===== src/rtl/axi_write_master.sv =====
// axi_write_master
//   Moves a 64-byte-aligned block of stream data to memory over an AXI4 write
//   channel. Bursts are limited to BURST_LEN beats and never cross a 4 KB page.
//   Up to MAX_OUTSTANDING bursts may be waiting for their write response.
//
// Ports
//   aclk, areset               clock, asynchronous active-high reset
//   wmst_req                   one-cycle start pulse (ignored while busy)
//   wmst_xfer_addr/size        start byte address / byte count (low 6 bits ignored)
//   axis_slv_*                 512-bit source stream
//   m_axi_aw*/w*/b*            AXI4 write address, data and response channels
//   wmst_busy                  transfer in progress, through the done cycle
//   wmst_done                  one-cycle completion pulse
//   wmst_error                 sticky: some write response was not OKAY
module axi_write_master #(
   parameter int BURST_LEN       = 16,
   parameter int MAX_OUTSTANDING = 4
) (
   input  logic         aclk,
   input  logic         areset,
   input  logic         wmst_req,
   input  logic [63:0]  wmst_xfer_addr,
   input  logic [63:0]  wmst_xfer_size,
   input  logic         axis_slv_tvalid,
   output logic         axis_slv_tready,
   input  logic [511:0] axis_slv_tdata,
   output logic         m_axi_awvalid,
   input  logic         m_axi_awready,
   output logic [63:0]  m_axi_awaddr,
   output logic [7:0]   m_axi_awlen,
   output logic [2:0]   m_axi_awsize,
   output logic [1:0]   m_axi_awburst,
   output logic         m_axi_wvalid,
   input  logic         m_axi_wready,
   output logic [511:0] m_axi_wdata,
   output logic [63:0]  m_axi_wstrb,
   output logic         m_axi_wlast,
   input  logic         m_axi_bvalid,
   output logic         m_axi_bready,
   input  logic [1:0]   m_axi_bresp,
   output logic         wmst_busy,
   output logic         wmst_done,
   output logic         wmst_error
);

   typedef enum logic [1:0] {S_IDLE, S_AW, S_W, S_WAIT_B} state_t;

   state_t       r_state;
   state_t       w_state_nxt;
   logic [63:0]  r_addr;
   logic [57:0]  r_beats_rem;    // beats not yet covered by an issued AW
   logic [8:0]   r_burst_beats;  // beat count of the burst currently in W
   logic [8:0]   r_beat_cnt;
   logic [3:0]   r_outstanding;
   logic         r_zero_done;
   logic         r_error;

   logic [57:0]  w_total_beats;
   logic         w_req_ok;
   logic [6:0]   w_to_page;
   logic [8:0]   w_rem_clip;
   logic [8:0]   w_burst_beats;
   logic [8:0]   w_len_m1;
   logic         w_aw_hs;
   logic         w_w_hs;
   logic         w_last_hs;
   logic         w_b_dec;
   logic         w_unused;

   assign w_total_beats = wmst_xfer_size[63:6];
   // A zero-length request finishes in IDLE, so the done cycle must block a new start.
   assign w_req_ok      = wmst_req && (r_state == S_IDLE) && !r_zero_done;

   // Beats left before the next 4 KB page boundary: 1..64.
   assign w_to_page     = 7'd64 - {1'b0, r_addr[11:6]};
   assign w_rem_clip    = (r_beats_rem > 58'(BURST_LEN)) ? 9'(BURST_LEN) : r_beats_rem[8:0];
   assign w_burst_beats = (w_rem_clip > {2'b00, w_to_page}) ? {2'b00, w_to_page} : w_rem_clip;
   assign w_len_m1      = w_burst_beats - 9'd1;

   assign w_aw_hs   = m_axi_awvalid & m_axi_awready;
   assign w_w_hs    = m_axi_wvalid & m_axi_wready;
   assign w_last_hs = w_w_hs & m_axi_wlast;
   assign w_b_dec   = m_axi_bvalid && (r_outstanding != 4'd0);

   assign m_axi_awaddr  = r_addr;
   assign m_axi_awlen   = w_len_m1[7:0];
   assign m_axi_awsize  = 3'b110;
   assign m_axi_awburst = 2'b01;
   assign m_axi_wdata   = axis_slv_tdata;
   assign m_axi_wstrb   = '1;
   assign m_axi_bready  = 1'b1;
   assign wmst_busy     = (r_state != S_IDLE) || r_zero_done;
   assign wmst_error    = r_error;

   assign w_unused = ^{wmst_xfer_addr[5:0], wmst_xfer_size[5:0], w_len_m1[8]};

   always_ff @(posedge aclk or posedge areset) begin
      if (areset) begin
         r_state <= S_IDLE;
      end else begin
         r_state <= w_state_nxt;
      end
   end

   always_comb begin
      w_state_nxt     = r_state;
      m_axi_awvalid   = 1'b0;
      m_axi_wvalid    = 1'b0;
      m_axi_wlast     = 1'b0;
      axis_slv_tready = 1'b0;
      wmst_done       = r_zero_done;
      case (r_state)
         S_IDLE: begin
            if (w_req_ok && (w_total_beats != '0)) w_state_nxt = S_AW;
         end
         S_AW: begin
            m_axi_awvalid = (r_outstanding < 4'(MAX_OUTSTANDING));
            if (w_aw_hs) w_state_nxt = S_W;
         end
         S_W: begin
            m_axi_wvalid    = axis_slv_tvalid;
            axis_slv_tready = m_axi_wready;
            m_axi_wlast     = (r_beat_cnt == (r_burst_beats - 9'd1));
            // r_beats_rem already excludes the burst being written.
            if (w_last_hs) w_state_nxt = (r_beats_rem != '0) ? S_AW : S_WAIT_B;
         end
         S_WAIT_B: begin
            if (r_outstanding == 4'd0) begin
               wmst_done   = 1'b1;
               w_state_nxt = S_IDLE;
            end
         end
         default: w_state_nxt = S_IDLE;
      endcase
   end

   always_ff @(posedge aclk or posedge areset) begin
      if (areset) begin
         r_addr        <= '0;
         r_beats_rem   <= '0;
         r_burst_beats <= '0;
         r_beat_cnt    <= '0;
         r_outstanding <= '0;
         r_zero_done   <= 1'b0;
         r_error       <= 1'b0;
      end else begin
         if (w_req_ok) begin
            r_addr      <= {wmst_xfer_addr[63:6], 6'b0};
            r_beats_rem <= w_total_beats;
         end else if (w_aw_hs) begin
            r_addr      <= r_addr + {49'b0, w_burst_beats, 6'b0};
            r_beats_rem <= r_beats_rem - {49'b0, w_burst_beats};
         end

         if (w_aw_hs) begin
            r_burst_beats <= w_burst_beats;
            r_beat_cnt    <= '0;
         end else if (w_w_hs) begin
            r_beat_cnt <= r_beat_cnt + 9'd1;
         end

         r_zero_done <= w_req_ok && (w_total_beats == '0);

         case ({w_aw_hs, w_b_dec})
            2'b10:   r_outstanding <= r_outstanding + 4'd1;
            2'b01:   r_outstanding <= r_outstanding - 4'd1;
            default: r_outstanding <= r_outstanding;
         endcase

         if (w_req_ok) begin
            r_error <= 1'b0;
         end else if (m_axi_bvalid && (m_axi_bresp != 2'b00)) begin
            r_error <= 1'b1;
         end
      end
   end

endmodule


===== config.mk =====
export PLATFORM = asap7
export DESIGN_NAME = axi_write_master
export DESIGN_NICKNAME = d
export VERILOG_FILES = /design/src/rtl/axi_write_master.sv
export SDC_FILE = /design/constraint.sdc
export NUM_CORES = 1
export LEC_CHECK = 0
export ABC_AREA = 1
export BUFFER_PORTS_ARGS = -buffer_cell BUFx3_ASAP7_75t_R
export CORE_AREA = 1 1 43.3 43.5
export CORNER = BC
export DETAILED_ROUTE_END_ITERATION = 16
export DIE_AREA = 0 0 44.3 44.5
export SYNTH_ARGS = -nofsm -noshare
export SYNTH_HDL_FRONTEND = slang
export SYNTH_SLANG_ARGS = --single-unit

===== constraint.sdc =====
# times in ps, capacitances in fF
create_clock -name aclk -period 1160 [get_ports aclk]
set_clock_uncertainty 10 [all_clocks]
set_input_delay 116 -clock aclk [delete_from_list [all_inputs] [get_ports aclk]]
set_output_delay 116 -clock aclk [all_outputs]
set_load 10 [all_outputs]

* Word level (Yosys, flattened, before mapping)
Index checks and enable logic that the tools add are counted.
Operators by class: add/sub/neg operators 8, magnitude comparators 3, equality and inequality tests 10, mux-type cells 23, bitwise logic cells 3, reduce and logical (&&, ||, !) cells 21
Operators with widths (number):
- 2-to-1 mux 64 bit | 2
- 2-to-1 mux 58 bit | 2
- nonzero test 58 bit | 2
- adder 64 x 15 -> 64 bit | 1
- greater-than comparator 58 x 5 -> 1 bit (second input constant) | 1
- logical NOT 58 bit | 1
- subtractor 58 x 9 -> 58 bit | 1
- 2-to-1 mux 9 bit | 4
- nonzero test 2 bit | 6
- 2-to-1 mux 2 bit | 5
- adder 9 x 1 -> 9 bit (second input constant) | 1
- == test 9 bit | 1
- greater-than comparator 9 x 7 -> 1 bit | 1
- subtractor 9 x 1 -> 9 bit (second input constant) | 1
- 2-to-1 mux 1 bit | 8
- case mux 2 bit (4 select lines) | 1
- case mux 4 bit (2 select lines) | 1
- subtractor 8 x 1 -> 8 bit (second input constant) | 1
- subtractor 7 x 6 -> 7 bit (first input constant) | 1
- == test 2 bit (second input constant) | 3
- logical AND 1 bit | 6
- inequality test 2 bit (second input constant) | 3
- adder 4 x 1 -> 4 bit (second input constant) | 1
- == test 2 x 1 -> 1 bit (second input constant) | 2
- other kinds (10) | 12
Word-level totals: bits in registers 148, bits of input ports 649, output and inout port bits 661, word-level logic and storage cells 76

* Logic depth before layout (Yosys ltp)
depth in word-level cells 7, depth in mapped cells 25, depth with buffers taken out 24

* Worst setup path before layout
No wires, ideal clock.
kind reg2out, start reg r_beats_rem[7], end out m_axi_awlen[5], arrival time 449.1 ps, required time 1034.0 ps, path slack 584.9 ps, stages on the path, launching flop included 20, path through DFFASRHQNx1 > NAND2x2 > NOR2x2 > NAND2x1 > NOR2x1 > NAND2x1 > NOR2x2 > XOR2x2 > INVx3 > OAI21x1 > OAI21x1 > NAND2x1 > NAND2x2 > BUFx6f > NAND3x1 > NAND2x1 > INVx1 > AND3x1 > AND3x1 > BUFx2
On the way: word-level cells in the longest chain between the ends 5
RTL lines:
- start, declared | RTL line 51 | logic [57:0] r_beats_rem;
- start signal, assigned | RTL line 149 | r_beats_rem <= w_total_beats;
- start signal, assigned | RTL line 152 | r_beats_rem <= r_beats_rem - {49'b0, w_burst_beats};
- greater-than comparator 58 x 5 -> 1 bit | RTL line 76 | assign w_rem_clip = (r_beats_rem > 58'(BURST_LEN)) ? 9'(BURST_LEN) : r_beats_rem[8:0];
- 2-to-1 mux 9 bit * | RTL line 76
- greater-than comparator 9 x 7 -> 1 bit | RTL line 77 | assign w_burst_beats = (w_rem_clip > {2'b00, w_to_page}) ? {2'b00, w_to_page} : w_rem_clip;
- 2-to-1 mux 9 bit * | RTL line 77
- subtractor 8 x 1 -> 8 bit * | RTL line 78 | assign w_len_m1 = w_burst_beats - 9'd1;
- end, declared | RTL line 30 | output logic [7:0] m_axi_awlen,
Every way passes the cells marked *; elsewhere a longest branch is shown, timed or not.

* Worst setup path after layout
Ends and elaborated chain as after synthesis.

==> metrics.txt <==
Final period util=0.5626; Worst EP arrival=527 ps; RSZ-0062 raised after global routing=false; ys async rst share=1.000; final hold violations=0; CTS tree=done; FF+latch count, synth=about 140; GR Overflow Total=0; Worst Path Required=1034 ps; first-pass GRT wire length=approximately 11,000 µm; Mapped Area=212.8 µm²; Diodes inserted=0; clock root cell=BUFx8; post_cts resized=0; core region area=1790 µm²; Rows=between 150 and 200; CTS Buf Count=17; Critical Path Start=r_beats_rem[7]; total number of yosys warnings=1; initial DRC count=between 200 and 300; vias in the first global route=13.51k; CP endpoint kind=output pin; worst flop-to-flop path endpoint=m_axi_awaddr[58]; clk slew on worst S/H paths=between 10 and 15 ps; Max Transition Viols Final=0; first-pass iteration count of the detailed router=4; Clk Latency, worst-skew pair=about 77 ps; pwr/cell area=approximately 8700 nW/µm²; initial core utilization=0.1189; worst reg2reg path depth=23; area of the die=~2000 µm²; # DRC=0; Setup CP Type=flop to output pin; Clock Path Buffers=2; dominant synthesized flop cell=DFFASRHQNx1; Max VDD drop=approximately 0.0017 V; H-tree levels=4; drt wl/cell=4.235 µm; synth top area cells=DFFASRHQNx1, BUFx2, XOR2x2, AO21x1, NAND2x1; Die H=approximately 45 µm; Slew HR=0.2552; Routed Antenna Nets=0; endpoints failing setup=0; # IOs=approximately 1.3k; Setup Fix Bufs, Post-CTS=0; register area share after synthesis=0.2458; leading cell types in the layout, fill and taps excluded=TIEHIx1, BUFx3, INVx1; min cycle time layout=652.6 ps; die width=between 40 and 50 µm; DP Wirelength=approximately 7500 µm; CTS Hold Buffers Added=0; DRT Wirelength=between 8000 and 9000 µm; Cell Area, Placed=just over 200 µm²; status=completed; share of cells above drive strength 1=0.2685; Synth top area share=0.2458; leakage=106.9 nW; Fin Setup TNS=0 ps; DR vias=15.54k; RePlAce Congestion=0.5477; actual slew at the worst max-slew pin=roughly 240 ps; gate count of the mapped netlist=about 1.9k; synth unique cells=43; CP endpoint=m_axi_awlen[5]; Avg Cell Area, Syn=roughly 0.11 µm²; reg-to-reg slack, setup=about 590 ps; R2R Path Start=r_beats_rem[7]; Hold Path Class=flop to flop; reported max-cap violation count=0; Util after Layout=0.1185; Fmax=1532 MHz; largest net degree at the start of global routing=between 50 and 60; number of port buffers=roughly 200; design area=around 210 µm²; area delta synth->final=-0.2881%; largest fanout on the critical path=13; crit path launch type=flop; CTS sink count=between 100 and 150; All-Layer GR Usage=0.05261; hold_ws=34.74 ps; Pwr Total=1.854 mW; cell taking the most area after synthesis=DFFASRHQNx1; vias per inst=around 7.4; Final Net Count=2,352
## power by group
group          internal (mW)  switching [mW]  total, mW  leakage (nW)
clock                  0.148           0.102      0.250          6.57
combinational          0.458           0.739       1.20          84.7
sequential             0.295           0.112      0.407          15.6
total                  0.900           0.953       1.85           107
## cell families after synthesis
family	share of synthesized area
simple gates	0.2277
fa+ha+maj	0.003494
xor+xnor	0.06385
buf+inv	0.2649
other cells	0.0004111
compound gates	0.1938
flops	0.2458
## worst min path at each step
| stage | from | end | slack, ps | cells after the start |
|---|---|---|---|---|
| 3_5_place_dp | r_beat_cnt[5] | r_beat_cnt[5] | 34 | 1 |
| 5_1_grt | wmst_xfer_addr[33] | m_axi_awaddr[33] | 31 | 3 |
| 2_1_floorplan | r_beat_cnt[5] | r_beat_cnt[5] | 32 | 1 |
| 4_1_cts | wmst_xfer_addr[44] | m_axi_awaddr[44] | 10 | 3 |
| 6_report | r_beat_cnt[5] | r_beat_cnt[5] | 35 | 1 |
| 3_3_place_gp | r_beat_cnt[5] | r_beat_cnt[5] | 34 | 1 |
## critical path: stages, from the launching register on
cell and delay [ps]:
DFFASRHQNx1 61, NAND2x2 27, NOR2x2 17, NAND2x1 14
NOR2x1 9, NAND2x1 12, NOR2x2 21, XOR2x2 34
INVx3 7, OAI21x1 10, OAI21x1 13, NAND2x1 18
NAND2x2 30, AOI21x1 23, INVx2 12, NAND2x2 26
AND3x1 28, AND3x1 36, BUFx3 28
## area by class of cell
cell class | instances | area [µm²]
Fill cell | 6895 | 1578
Multi-Input combinational cell | 916 | 104.2
Sequential cell | 138 | 52.31
Timing Repair Buffer | 206 | 18.02
Tap cell | 393 | 11.46
Tie cell | 214 | 9.360
Inverter | 207 | 9.200
Clock buffer | 19 | 5.555
Clock inverter | 13 | 2.114
## sequential cells by signal, summed over array words and instances, names as in the netlist
| name | cells |
|---|---|
| m_axi_awaddr | 58 |
| r_state | 2 |
| r_zero_done | 1 |
| r_beats_rem | 58 |
| r_outstanding | 4 |
| r_beat_cnt | 9 |
| r_burst_beats | 5 |
| wmst_error | 1 |
## through the flow
step	instances	setup slack, ps
3_3_place_gp	2074	591.4
2_1_floorplan	2116	584.9
3_5_place_dp	2074	586.1
5_1_grt	2106	479.3
4_1_cts	2106	481.2
6_report	2106	507.4
## synthesized netlist by cell type, types with 2 or more instances
| cell | number |
|---|---|
| AND2x2 | 49 |
| AND3x1 | 53 |
| AND4x1 | 22 |
| AND5x1 | 20 |
| AO21x1 | 109 |
| AO21x2 | 2 |
| AO221x1 | 24 |
| AO22x1 | 62 |
| AOI211x1 | 2 |
| AOI21x1 | 36 |
| AOI22x1 | 29 |
| BUFx2 | 635 |
| BUFx6f | 3 |
| DFFASRHQNx1 | 138 |
| FAx1 | 3 |
| INVx1 | 201 |
| INVx2 | 4 |
| INVx3 | 2 |
| NAND2x1 | 102 |
| NAND2x2 | 28 |
| NAND3x1 | 22 |
| NAND3x2 | 4 |
| NOR2x1 | 100 |
| NOR2x2 | 15 |
| NOR3x1 | 19 |
| OA21x2 | 33 |
| OAI21x1 | 64 |
| OR2x2 | 2 |
| OR3x1 | 3 |
| OR4x1 | 15 |
| OR5x1 | 10 |
| XNOR2x2 | 6 |
| XOR2x1 | 8 |
| XOR2x2 | 70 |
## routing by layer
layer	routed length [µm]	up-vias	track usage
M4	1321	913	0.03475
M2	2961	8067	0.1015
M6	327	62	0.01887
M1	-	5000	-
M5	990	350	0.03559
M7	214	-	0.01051
M3	3103	1143	0.07665
No activity file was read; power rests on OpenSTA's default activity.
